`src/rtl/lcd_text_driver.sv`:
```
// HD44780 8-bit text driver: power-on init, then endless refresh of two 16-char lines from char_in.
// Define LCD_FRAME_DONE_EN to get a one-clk frame_done pulse on the last character's ELO tick.
`timescale 1ns/1ps
module lcd_text_driver #(
    parameter int TICK_DIV  = 50000,
    parameter int PWR_TICKS = 20,
    parameter int CLR_TICKS = 2
) (
    input  logic       clk,
    input  logic       rst,
    input  logic [7:0] char_in,
    output logic [4:0] index,
    output logic       lcd_rs,
    output logic       lcd_rw,
    output logic       lcd_e,
    output logic [7:0] lcd_data,
    output logic       frame_done
);

    localparam int CNT_W    = (TICK_DIV > 1) ? $clog2(TICK_DIV) : 1;
    localparam int WAIT_MAX = (PWR_TICKS > CLR_TICKS) ? PWR_TICKS : CLR_TICKS;
    localparam int WAIT_W   = (WAIT_MAX > 1) ? $clog2(WAIT_MAX + 1) : 1;
    localparam logic [CNT_W-1:0]  TICK_LAST = CNT_W'(TICK_DIV - 1);
    localparam logic [WAIT_W-1:0] PWR_LAST  = WAIT_W'(PWR_TICKS - 1);
    localparam logic [WAIT_W-1:0] CLR_LAST  = WAIT_W'(CLR_TICKS - 1);

    typedef enum logic [3:0] {
        S_PWR_WAIT, S_FUNC_SET, S_DISP_ON, S_ENTRY, S_CLEAR,
        S_CLR_WAIT, S_LINE1, S_CHARS1, S_LINE2, S_CHARS2
    } state_t;

    typedef enum logic [1:0] {PH_ADDR, PH_SETUP, PH_EHI, PH_ELO} phase_t;

    state_t            r_state, w_stateNext;
    phase_t            r_phase, w_phaseNext;
    logic [CNT_W-1:0]  r_tickCnt;
    logic [WAIT_W-1:0] r_wait, w_waitNext;
    logic [3:0]        r_col, w_colNext;
    logic [4:0]        r_index, w_indexNext;
    logic [7:0]        r_data, w_dataNext;
    logic              r_rs, w_rsNext;
    logic              r_e, w_eNext;
    logic              w_tick;
    logic              w_isData;
    logic [7:0]        w_cmdByte;
    logic [3:0]        w_colInc;

    assign w_tick   = (r_tickCnt == TICK_LAST);
    assign w_isData = (r_state == S_CHARS1) || (r_state == S_CHARS2);
    assign w_colInc = r_col + 4'd1;

    always_comb begin
        case (r_state)
            S_FUNC_SET: w_cmdByte = 8'h38;
            S_DISP_ON:  w_cmdByte = 8'h0C;
            S_ENTRY:    w_cmdByte = 8'h06;
            S_CLEAR:    w_cmdByte = 8'h01;
            S_LINE2:    w_cmdByte = 8'hC0;
            default:    w_cmdByte = 8'h80;
        endcase
    end

    always_ff @(posedge clk) begin
        if (rst) begin
            r_tickCnt <= '0;
            r_state   <= S_PWR_WAIT;
            r_phase   <= PH_ADDR;
            r_wait    <= '0;
            r_col     <= '0;
            r_index   <= '0;
            r_data    <= 8'h00;
            r_rs      <= 1'b0;
            r_e       <= 1'b0;
        end else begin
            r_tickCnt <= w_tick ? '0 : r_tickCnt + 1'b1;
            r_state   <= w_stateNext;
            r_phase   <= w_phaseNext;
            r_wait    <= w_waitNext;
            r_col     <= w_colNext;
            r_index   <= w_indexNext;
            r_data    <= w_dataNext;
            r_rs      <= w_rsNext;
            r_e       <= w_eNext;
        end
    end

    // Outputs are registered; each tick loads the values of the phase being entered.
    always_comb begin
        w_stateNext = r_state;
        w_phaseNext = r_phase;
        w_waitNext  = r_wait;
        w_colNext   = r_col;
        w_indexNext = r_index;
        w_dataNext  = r_data;
        w_rsNext    = r_rs;
        w_eNext     = r_e;
        if (w_tick) begin
            case (r_state)
                S_PWR_WAIT: begin
                    if (r_wait == PWR_LAST) begin
                        w_stateNext = S_FUNC_SET;
                        w_waitNext  = '0;
                    end else begin
                        w_waitNext = r_wait + 1'b1;
                    end
                end
                S_CLR_WAIT: begin
                    if (r_wait == CLR_LAST) begin
                        w_stateNext = S_LINE1;
                        w_waitNext  = '0;
                        w_indexNext = 5'd0;
                    end else begin
                        w_waitNext = r_wait + 1'b1;
                    end
                end
                default: begin
                    case (r_phase)
                        PH_ADDR: begin
                            w_phaseNext = PH_SETUP;
                            w_rsNext    = w_isData;
                            w_dataNext  = w_isData ? char_in : w_cmdByte;
                        end
                        PH_SETUP: begin
                            w_phaseNext = PH_EHI;
                            w_eNext     = 1'b1;
                        end
                        PH_EHI: begin
                            w_phaseNext = PH_ELO;
                            w_eNext     = 1'b0;
                        end
                        default: begin
                            w_phaseNext = PH_ADDR;
                            // Index moves only when entering a data transfer or the line-1 home.
                            case (r_state)
                                S_FUNC_SET: w_stateNext = S_DISP_ON;
                                S_DISP_ON:  w_stateNext = S_ENTRY;
                                S_ENTRY:    w_stateNext = S_CLEAR;
                                S_CLEAR: begin
                                    w_stateNext = (CLR_TICKS == 0) ? S_LINE1 : S_CLR_WAIT;
                                    w_indexNext = 5'd0;
                                end
                                S_LINE1: begin
                                    w_stateNext = S_CHARS1;
                                    w_colNext   = 4'd0;
                                    w_indexNext = 5'd0;
                                end
                                S_CHARS1: begin
                                    if (r_col == 4'd15) begin
                                        w_stateNext = S_LINE2;
                                    end else begin
                                        w_colNext   = w_colInc;
                                        w_indexNext = {1'b0, w_colInc};
                                    end
                                end
                                S_LINE2: begin
                                    w_stateNext = S_CHARS2;
                                    w_colNext   = 4'd0;
                                    w_indexNext = 5'd16;
                                end
                                S_CHARS2: begin
                                    if (r_col == 4'd15) begin
                                        w_stateNext = S_LINE1;
                                        w_indexNext = 5'd0;
                                    end else begin
                                        w_colNext   = w_colInc;
                                        w_indexNext = {1'b1, w_colInc};
                                    end
                                end
                                default: w_stateNext = S_PWR_WAIT;
                            endcase
                        end
                    endcase
                end
            endcase
        end
    end

    assign index    = r_index;
    assign lcd_rs   = r_rs;
    assign lcd_rw   = 1'b0;
    assign lcd_e    = r_e;
    assign lcd_data = r_data;

`ifdef LCD_FRAME_DONE_EN
    assign frame_done = !rst && w_tick && (r_state == S_CHARS2) &&
                        (r_phase == PH_ELO) && (r_col == 4'd15);
`else
    assign frame_done = 1'b0;
`endif

endmodule
```
`config.mk`:
```
export PLATFORM = asap7
export DESIGN_NAME = lcd_text_driver
export DESIGN_NICKNAME = d
export VERILOG_FILES = /design/src/rtl/lcd_text_driver.sv
export SDC_FILE = /design/constraint.sdc
export NUM_CORES = 1
export LEC_CHECK = 0
export BUFFER_PORTS_ARGS = -buffer_cell BUFx2_ASAP7_75t_R
export CAP_MARGIN = 10
export CORE_MARGIN = 0.5
export CORE_UTILIZATION = 59
export CORNER = TC
export CTS_CLUSTER_SIZE = 8
export DETAILED_ROUTE_END_ITERATION = 6
export PLACE_DENSITY_LB_ADDON = 0.05
export SETUP_SLACK_MARGIN = 15.0
export SLEW_MARGIN = 25
export SYNTH_ARGS = -nofsm -noshare
export SYNTH_HDL_FRONTEND = slang
export SYNTH_SLANG_ARGS = --single-unit
```
`constraint.sdc`:
```
# times in ps, capacitances in fF
create_clock -name clk -period 440 [get_ports clk]
set_input_delay 0 -clock clk [delete_from_list [all_inputs] [get_ports clk]]
set_output_delay 0 -clock clk [all_outputs]
set_load 1 [all_outputs]
```
==> results of run 1 <==
[power breakdown]
| part | internal (mW) | switching, mW |
|---|---|---|
| clock network | 0.0161 | 0.0366 |
| logic | 0.00366 | 0.00376 |
| registers | 0.123 | 0.000870 |
| total | 0.143 | 0.0413 |
[stage by stage]
step                setup slack (ps)  power (mW)
floorplan                       97.3       0.134
global placement                84.3       0.136
detailed placement              78.5       0.136
CTS                             72.8       0.186
global route                    60.7       0.189
finish                          70.7       0.184
[state kept, by name, indices dropped and copies added, names as in the netlist]
name and count:
r_wait 5, r_phase 2, lcd_rs 1, lcd_data 8
lcd_e 1, r_tickCnt 16, r_col 4, r_state 4
index 5
[path summary, 6_finish.rpt]
path                startpoint      endpoint  slack, ps  depth (start not counted)
setup / recovery  r_tickCnt[0]     r_wait[4]         71                          6
hold / removal      char_in[4]   lcd_data[4]          5                          4
setup reg to reg  r_tickCnt[0]     r_wait[4]         71                          6
hold reg to reg   r_tickCnt[9]  r_tickCnt[9]         63                          2
[kinds of logic (layout without fill, tap and decap cells)]
family,count (synthesis),count (layout)
other,1,2
AND/OR/NAND/NOR,122,122
XOR/XNOR,11,11
buffers and inverters,57,83
AO/OA/AOI/OAI,75,75
flip-flops,46,46
[per-layer routing]
layer  wire length (um)  vias up
M1                    -     1124
M2                  239     1421
M7                    0        -
M6                    0        0
M5                   16        0
M4                   47       25
M3                  320      121
[critical path: stages, from the launching register on]
cell and delay (ps):
DFFHQNx1 73, OR4x1 71, OR5x1 68, OR3x1 47
OR5x1 60, XNOR2x1 15, AND2x2 21
[area by class of cell]
| type | instances | area (um^2) |
|---|---|---|
| Clock buffer | 7 | 0.510 |
| Fill cell | 378 | 20.5 |
| Inverter | 36 | 1.57 |
| Multi-Input combinational cell | 208 | 21.4 |
| Sequential cell | 46 | 13.4 |
| Tap cell | 58 | 1.69 |
| Tie cell | 2 | 0.0875 |
| Timing Repair Buffer | 40 | 2.99 |
[layout by cell type, fill, tap and decap left out]
cell       n
AND2x2    15
AND3x1    27
AND4x1     4
AND5x1     1
AO21x1    19
AO221x1    2
AO22x1     3
AO32x1     7
AO33x2     1
AOI211x1   2
AOI21x1   10
BUFx2     42
BUFx3      5
DFFHQNx1  46
INVx1     36
NAND2x1   26
NAND3x1    1
NOR2x1    11
NOR3x1     1
OA211x2   13
OA21x2     9
OA22x2     1
OA31x2     1
OAI21x1    7
OR2x2     10
OR3x1     14
OR3x2      1
OR4x1      6
OR5x1      5
TIELOx1    2
XNOR2x1    1
XNOR2x2    6
XOR2x2     4
==> summary.md, run 1 <==
| Metric | Value |
|---|---|
| CP Capture Type | register |
| Yosys reg bits | 46 |
| Type of origin of the critical path | register |
| H-tree depth | 2 |
| Power Density | 4430 nW/um^2 |
| Die area | between 80 and 90 um^2 |
| Synth top area cells | DFFHQNx1 (35%), AND3x1 (6.2%), NAND2x1 (6.0%) |
| Top cell type's share of synthesized area | 35.3% |
| Worst Skew | 5.65 ps |
| DP Area | 40.3 um^2 |
| GP Congestion | about 0.54 |
| Cell with the most instances after synthesis | DFFHQNx1 |
| Crit Path Max Fanout | 10 |
| Post-synthesis compound-gate area fraction | 22.2% |
| GRT M3 Usage | ~22% |
| LEAKAGE | 40.6 nW |
| Non-Filler Instances | 397 |
| Antenna Cells | 0 |
| Main combinational cell family by area after synthesis | simple AND/OR/NAND/NOR gates |
| Crit path arrival time | 412 ps |
| Hold slack | 4.54 ps |
| CORE AREA | ~62 um^2 |
| Crit path kind | register to register |
| CTS clk-pin slew, worst paths | 40 ps |
| # port buffers | 24 |
| Area grow syn2layout | 9.51% |
| Xor/xnor share of the synthesized area | 4.68% |
| Setup TNS | 0 ps |
| Cell taking the most area after synthesis | DFFHQNx1 |
| Synth warn | 1 |
| Ys flop type | DFFHQNx1 |
| Total grt overflow | 0 |
| Worst-Skew Late Latency | 55 ps |
| Final Hold Violating Endpoints | 0 |
| Max Freq | roughly 2700 MHz |
| DR iter-0 viols | about 60 |
| Worst relative slew slack | 44.2% |
| Nets | 349 |
| DRC Markers | 0 |
| Root Driver | BUFx2 |
| Chip height | 9.03 um |
| # clock sinks | 46 |
| Post-CTS resize count | 0 |
| Synth unique cells | 34 |
| Top cells by count, synth | DFFHQNx1 (46), INVx1 (36), AND3x1 (27), NAND2x1 (26) |
| Period utilisation layout | between 80% and 90% |
| Vias per inst | 6.78 |
| Final wirelength | 624 um |
| Adder-cell area share of the yosys netlist | 0% |
| First-pass iteration count of the detailed router | 4 |
| Sequential area share after synthesis | 35.3% |
| Starting Density | ~61% |
| Status | complete, no violations |
| Minimum clock period | between 300 and 400 ps |
| Vias in the first global route | around 2.5k |
| Avg Inst Size Synth | between 0.1 and 0.15 um^2 |
| Grt M2 use | 22.4% |
| Hpwl dp | 437 um |
| First-pass GRT wire length | 1.06 mm |
| Cell area after layout | ~42 um^2 |
| Global Route M4 Usage | 2.46% |
| # hold bufs at CTS | 11 |
| Slew Limit Fails | 0 |
| Post-CTS setup buffers | 0 |
| GR peak layer | M2 |
| Final setup fails | 0 |
| Number of clock buffers inserted by TritonCTS | 5 |
| Ports | 27 |
| Slew @ Worst Pin | 178 ps |
| Total track usage | 10.3% |
| Synth Cell Area | 38.0 um^2 |
| Final core utilization | roughly 67% |
| Inst Count DP | 379 |
| Share of layout cells above drive strength 1 | a little under a third |
| Routed vias | between 2k and 3k |
| FFs w/ async S/R, synth | 0% |
| RSZ-0062 raised after global routing | false |
| Peak VDD IR | 1.18 mV |
| Max-cap violations | 0 |
| Largest net degree at the start of global routing | 29 |
| HP Class | input pin to register |
| Antenna viol nets, final | 0 |
| Wire per inst | 1.57 um |
| Post-synthesis simple-gate area fraction | a little under 30% |
| Mapped Cells | 312 |
| Die X-Extent | 9.03 um |
| Critical path required time | 482 ps |
| CTS tree | built |
| # rows | 29 |
| Max clock buf depth | 2 |
Note: power is estimated with default switching activity, not from simulation.
==> run 2, diff against run 1 <==
- clock period: 440 -> 360 ps (I/O delays scaled with it)
==> summary.md, run 2 (same netlist as run 1, synthesis figures left out) <==
| Metric | Value |
|---|---|
| Total track usage | 10.4% (was 10.3%) |
| Worst-Skew Late Latency | 56 ps (was 55 ps) |
| Number of clock buffers inserted by TritonCTS | 5 (unchanged) |
| Antenna Cells | 0 (unchanged) |
| Die X-Extent | 9.03 um (unchanged) |
| CORE AREA | 62.2 um^2 (unchanged) |
| RSZ-0062 raised after global routing | false (unchanged) |
| Setup slack, reg-to-reg | 27 ps (was 71 ps) |
| # fillers | 380 (was 378) |
| Critical path required time | 404 ps (was 482 ps) |
| Setup TNS | 0 ps (unchanged) |
| Routed vias | 2,788 (was 2,691) |
| Starting Density | 61.2% (unchanged) |
| First-pass iteration count of the detailed router | 4 (unchanged) |
| GP Congestion | 0.541 (was 0.536) |
| Slowest stage delay, CP | 64 ps (was 73 ps) |
| Flip-flop count of the largest register after layout | 16 (unchanged) |
| # clock sinks | 46 (unchanged) |
| Commonest non-fill, non-tap cell in the layout | DFFHQNx1 (unchanged) |
| Max clock buf depth | 2 (unchanged) |
| Share of layout cells above drive strength 1 | 34.1% (was 31.9%) |
| Antenna viol nets, final | 0 (unchanged) |
| CP Capture Type | register (unchanged) |
| Final wirelength | 640 um (was 624 um) |
| Hold slack | 3.32 ps (was 4.54 ps) |
| Vias in the first global route | 2,533 (was 2,492) |
| Power Density | 5700 nW/um^2 (was 4430 nW/um^2) |
| Buf+Inv Stages, Crit Path | 0 (unchanged) |
| Period utilisation layout | 92.5% (was 83.9%) |
| Minimum clock period | 333 ps (was 369 ps) |
| Max-cap violations | 0 (unchanged) |
| H-tree depth | 2 (unchanged) |
| LEAKAGE | 42.7 nW (was 40.6 nW) |
| Non-Filler Instances | 407 (was 397) |
| Area grow syn2layout | 12.3% (was 9.51%) |
| Inst Count DP | 386 (was 379) |
| # rows | 29 (unchanged) |
| CTS clk-pin slew, worst paths | 42 ps (was 40 ps) |
| Chip height | 9.03 um (unchanged) |
| Top reg by flops | r_tickCnt (unchanged) |
| Crit-path slowest cell | DFFHQNx1 (unchanged) |
| Root Driver | BUFx2 (unchanged) |
| Wire per inst | 1.57 um (about the same) |
| Most frequent cells in the layout | DFFHQNx1 (46), BUFx2 (41), INVx1 (36) (was DFFHQNx1 (46), BUFx2 (42), INVx1 (36)) |
| Slew Limit Fails | 0 (unchanged) |
| DR iter-0 viols | 76 (was 61) |
| Largest net degree at the start of global routing | 29 (unchanged) |
| Max Freq | 3000 MHz (was 2710 MHz) |
| Hpwl dp | 458 um (was 437 um) |
| Peak VDD IR | 1.46 mV (was 1.18 mV) |
| Slew @ Worst Pin | 179 ps (was 178 ps) |
| DRC Markers | 0 (unchanged) |
| Nets | 358 (was 349) |
| First-pass GRT wire length | 1.06 mm (about the same) |
| Vias per inst | 6.85 (was 6.78) |
| Delay-heaviest family, CP | simple AND/OR/NAND/NOR gates (unchanged) |
| Status | complete, no violations (unchanged) |
| Total grt overflow | 0 (unchanged) |
| Worst Skew | 5.44 ps (was 5.65 ps) |
| Die area | 81.5 um^2 (unchanged) |
| Crit Path Max Fanout | 4 (was 10) |
| Ports | 27 (unchanged) |
| WL M3 | 323 um (was 320 um) |
| # port buffers | 24 (unchanged) |
| CTS tree | built (unchanged) |
| Worst relative slew slack | 44.0% (was 44.2%) |
| Final Hold Violating Endpoints | 0 (unchanged) |
| HP Class | input pin to register (unchanged) |
| Crit-path most repeated cell | OR5x1 (unchanged) |
| WL M2 | 236 um (was 239 um) |
| Crit path kind | register to register (unchanged) |
| Final setup fails | 0 (unchanged) |
| Type of origin of the critical path | register (unchanged) |
| M4 wire length | 58 um (was 47 um) |
| Crit path arrival time | 377 ps (was 412 ps) |
| Worst-path cell chain | OR4x1, OR5x1, OR3x1, OR5x1, XNOR2x1, AND2x2 (unchanged) |
[run 2: changes by cell type in the layout (fill, tap and decap cells not counted), sizes merged]
| cell | previous run | this run |
|---|---|---|
| BUF | 47 | 57 |
[run 2: path summary, 6_finish.rpt]
check / start / endpoint / depth (start not counted)
max reg2reg: r_tickCnt[2] / r_wait[4] / 6
max: r_tickCnt[2] / r_wait[4] / 6
min reg2reg: r_tickCnt[9] / r_tickCnt[9] / 2
min: char_in[4] / lcd_data[4] / 4
[run 2: metrics by stage]
step | setup slack, ps | util [%] | power, mW | area (um^2)
finish | 27.1 | 68.7 | 0.243 | 42.7
global route | 14.4 | 68.7 | 0.248 | 42.7
CTS | 20.4 | 68.4 | 0.244 | 42.5
detailed placement | 25.1 | 65.9 | 0.167 | 40.9
global placement | 28.1 | 65.9 | 0.167 | 40.9
floorplan | 17.3 | - | 0.164 | 38.1
[run 2: area by class of cell]
| cell class | count | area [um^2] | area share, % |
|---|---|---|---|
| multi-input cells | 208 | 21.4 | 50.1 |
| flip-flops and latches | 46 | 13.4 | 31.4 |
| repair buffers | 49 | 3.78 | 8.85 |
| well taps | 58 | 1.69 | 3.96 |
| inverters | 36 | 1.57 | 3.69 |
| clock buffers | 8 | 0.758 | 1.78 |
| tie cells | 2 | 0.0875 | 0.205 |
[run 2: repair_timing]
item | 4_1_cts | 5_1_grt
gates resized for setup | 0 | 1
setup endpoints to repair | 0 | 6
hold buffers | 11 | 0
setup buffers | 0 | 2
endpoints found under the hold margin | 13 | 0
[run 2: worst register-to-register path, stage by stage (launching register included)]
cell and delay (ps):
DFFHQNx1 64, OR4x1 51, OR5x1 64, OR3x1 47
OR5x1 60, XNOR2x1 15, AND2x2 21
[run 2: layer usage]
metal	share of wire, %	global-route usage (%)	up-vias
M7	0	0	-
M6	0	0	0
M5	3.4	3.27	0
M4	9.1	2.25	33
M3	50	21.9	143
M2	37	22.9	1468
M1	-	-	1144
[run 2: where the power goes]
group,total [mW],switching [mW],internal [mW]
Clock,0.0810,0.0475,0.0335
Combinational,0.0109,0.00550,0.00540
Sequential,0.151,0.000497,0.151
==> run 3, diff against run 2 <==
- CORE_UTILIZATION: 59 -> 54
- clock period: 360 -> 300 ps (I/O delays scaled with it)
==> summary.md, run 3 (same netlist as run 1, synthesis figures left out) <==
| Metric | Value |
|---|---|
| Most frequent cells in the layout | BUFx3 (61), DFFHQNx1 (45), BUFx2 (40) (was DFFHQNx1 (46), BUFx2 (41), INVx1 (36)) |
| Vias per inst | 6.55 (was 6.85) |
| Worst-path cell chain | OR4x1, OR5x1, OR3x1, OR5x1, XNOR2x1, AND2x2 (unchanged) |
| Chip height | 9.39 um (was 9.03 um) |
| Max clock buf depth | 2 (unchanged) |
| WL M2 | 283 um (was 236 um) |
| Final wirelength | 726 um (was 640 um) |
| Crit Path Max Fanout | 4 (unchanged) |
| DR iter-0 viols | 72 (was 76) |
| Critical path required time | 344 ps (was 404 ps) |
| HP Class | input pin to register (unchanged) |
| H-tree depth | 2 (unchanged) |
| Antenna Cells | 0 (unchanged) |
| Largest net degree at the start of global routing | 22 (was 29) |
| Worst Skew | 6.01 ps (was 5.44 ps) |
| M4 wire length | 45 um (was 58 um) |
| Setup WS pre-CTS | -12.1 ps (was 25.1 ps) |
| CORE AREA | 67.4 um^2 (was 62.2 um^2) |
| First-pass iteration count of the detailed router | 4 (unchanged) |
| Max-cap violations | 0 (unchanged) |
| Ports | 27 (unchanged) |
| Crit-path most repeated cell | OR5x1 (unchanged) |
| Minimum clock period | 308 ps (was 333 ps) |
| First-pass GRT wire length | 1.20 mm (was 1.06 mm) |
| Worst path depth | 6 (unchanged) |
| Wire per inst | 1.59 um (was 1.57 um) |
| Worst relative slew slack | 58.8% (was 44.0%) |
| Hold path start | char_in[4] (unchanged) |
| CTS clk-pin slew, worst paths | 40 ps (was 42 ps) |
| Final core utilization | 70.5% (was 68.7%) |
| Final setup fails | 7 (was 0) |
| Worst Hold Path EP | lcd_data[4] (unchanged) |
| Final Hold Violating Endpoints | 0 (unchanged) |
| Total track usage | 10.6% (was 10.4%) |
| CP Capture Type | register (unchanged) |
| Share of layout cells above drive strength 1 | 43.7% (was 34.1%) |
| Buf+Inv Stages, Crit Path | 0 (unchanged) |
| Power Density | 5780 nW/um^2 (was 5700 nW/um^2) |
| GP Congestion | 0.549 (was 0.541) |
| Slowest stage delay, CP | 60 ps (was 64 ps) |
| Status | complete, but fails checks (was complete, no violations) |
| Crit path kind | register to register (unchanged) |
| Slew Limit Fails | 0 (unchanged) |
| Inst Count DP | 427 (was 386) |
| WL M3 | 383 um (was 323 um) |
| Hpwl dp | 522 um (was 458 um) |
| Max Freq | 3250 MHz (was 3000 MHz) |
| Failing checks | setup timing |
| Delay-heaviest family, CP | simple AND/OR/NAND/NOR gates (unchanged) |
| RSZ-0062 raised after global routing | true (was false) |
| # rows | 30 (was 29) |
| Routed vias | 3,000 (was 2,788) |
| Type of origin of the critical path | register (unchanged) |
| Die area | 88.2 um^2 (was 81.5 um^2) |
| Area grow syn2layout | 25.0% (was 12.3%) |
| Root Driver | BUFx2 (unchanged) |
| R2R Path End | r_wait[4] (unchanged) |
| Hold Path Depth | 4 (unchanged) |
| # clock sinks | 46 (unchanged) |
| Reg2reg start | r_tickCnt[3] (was r_tickCnt[2]) |
| Number of clock buffers inserted by TritonCTS | 5 (unchanged) |
| LEAKAGE | 53.5 nW (was 42.7 nW) |
| Top reg by flops | r_tickCnt (unchanged) |
| Peak VDD IR | 1.60 mV (was 1.46 mV) |
| Nets | 409 (was 358) |
| Antenna viol nets, final | 0 (unchanged) |
| Worst-Skew Late Latency | 55 ps (was 56 ps) |
| Die X-Extent | 9.39 um (was 9.03 um) |
| DRC Markers | 0 (unchanged) |
| Total grt overflow | 0 (unchanged) |
| Slew @ Worst Pin | 132 ps (was 179 ps) |
| Worst R2R Path Depth | 6 (unchanged) |
| Period utilisation layout | 103% (was 92.5%) |
| Commonest non-fill, non-tap cell in the layout | BUFx3 (was DFFHQNx1) |
| Vias in the first global route | 2,802 (was 2,533) |
| Crit path arrival time | 352 ps (was 377 ps) |
| Hold slack | 4.17 ps (was 3.32 ps) |
| Setup slack, reg-to-reg | -8 ps (was 27 ps) |
| Flip-flop count of the largest register after layout | 16 (unchanged) |
| Fin worst setup slack | -7.78 ps (was 27.1 ps) |
| Starting Density | 56.5% (was 61.2%) |
| Non-Filler Instances | 458 (was 407) |
| # port buffers | 24 (unchanged) |
| CTS tree | built (unchanged) |
| Crit-path slowest cell | DFFHQNx1 (unchanged) |
-- run 3: cell count changes in the layout (fill, tap and decap cells not counted), moves of 2 or more --
cell,change
NAND2x1,-2
BUFx6f,+3
BUFx3,+47
NAND2x2,+2
-- run 3: worst min-delay path: cells and delay by family --
family	cells	cell delay [ps]
buffers and inverters	2	32
AOI/OAI and AO/OA	2	48
-- run 3: area by class of cell --
cell class,count,area [um^2]
multi-input cells,209,21.9
clock buffers,6,0.481
fillers,387,19.8
inverters,36,1.57
repair buffers,99,8.33
tie cells,2,0.0875
well taps,60,1.75
flip-flops and latches,46,13.4
-- run 3: how the worst max path moves through the flow --
stage	from	slack [ps]	end
floorplan	r_tickCnt[0]	-32	r_col[3]
CTS	r_tickCnt[3]	-8	r_wait[4]
global route	r_tickCnt[0]	-14	r_wait[4]
detailed placement	r_tickCnt[9]	-12	lcd_data[7]
global placement	r_tickCnt[9]	-9	lcd_data[7]
finish	r_tickCnt[3]	-8	r_wait[4]
-- run 3: per-layer routing --
layer / up-vias / share of wire, % / track usage [%]
M1: 1247 / - / -
M2: 1603 / 39 / 23.7
M3: 127 / 53 / 22.7
M4: 23 / 6.2 / 2.19
M5: 0 / 1.8 / 2.19
M6: 0 / 0 / 0
M7: - / 0 / 0
-- run 3: what timing repair did --
item / CTS / global route
pin swaps: 17 / 10
setup endpoints to repair: 29 / 32
setup buffers: 6 / 7
resized for setup: 5 / 6
endpoints found under the hold margin: 13 / 0
hold buffers: 11 / 0
cloned: 1 / 0
-- run 3: power by group --
part | switching, mW | total (mW) | internal [mW]
Clock | 0.0557 | 0.0789 | 0.0233
Combinational | 0.00692 | 0.0143 | 0.00735
Sequential | 0.000555 | 0.181 | 0.181
-- run 3: through the flow --
step	power (mW)	cell area, um^2	TNS, ps
6_report	0.275	47.5	-24.8
5_1_grt	0.280	47.5	-124
4_1_cts	0.275	46.7	-24.9
3_5_place_dp	0.201	44.4	-37.3
3_3_place_gp	0.201	44.4	-21.9
2_1_floorplan	0.197	38.2	-462
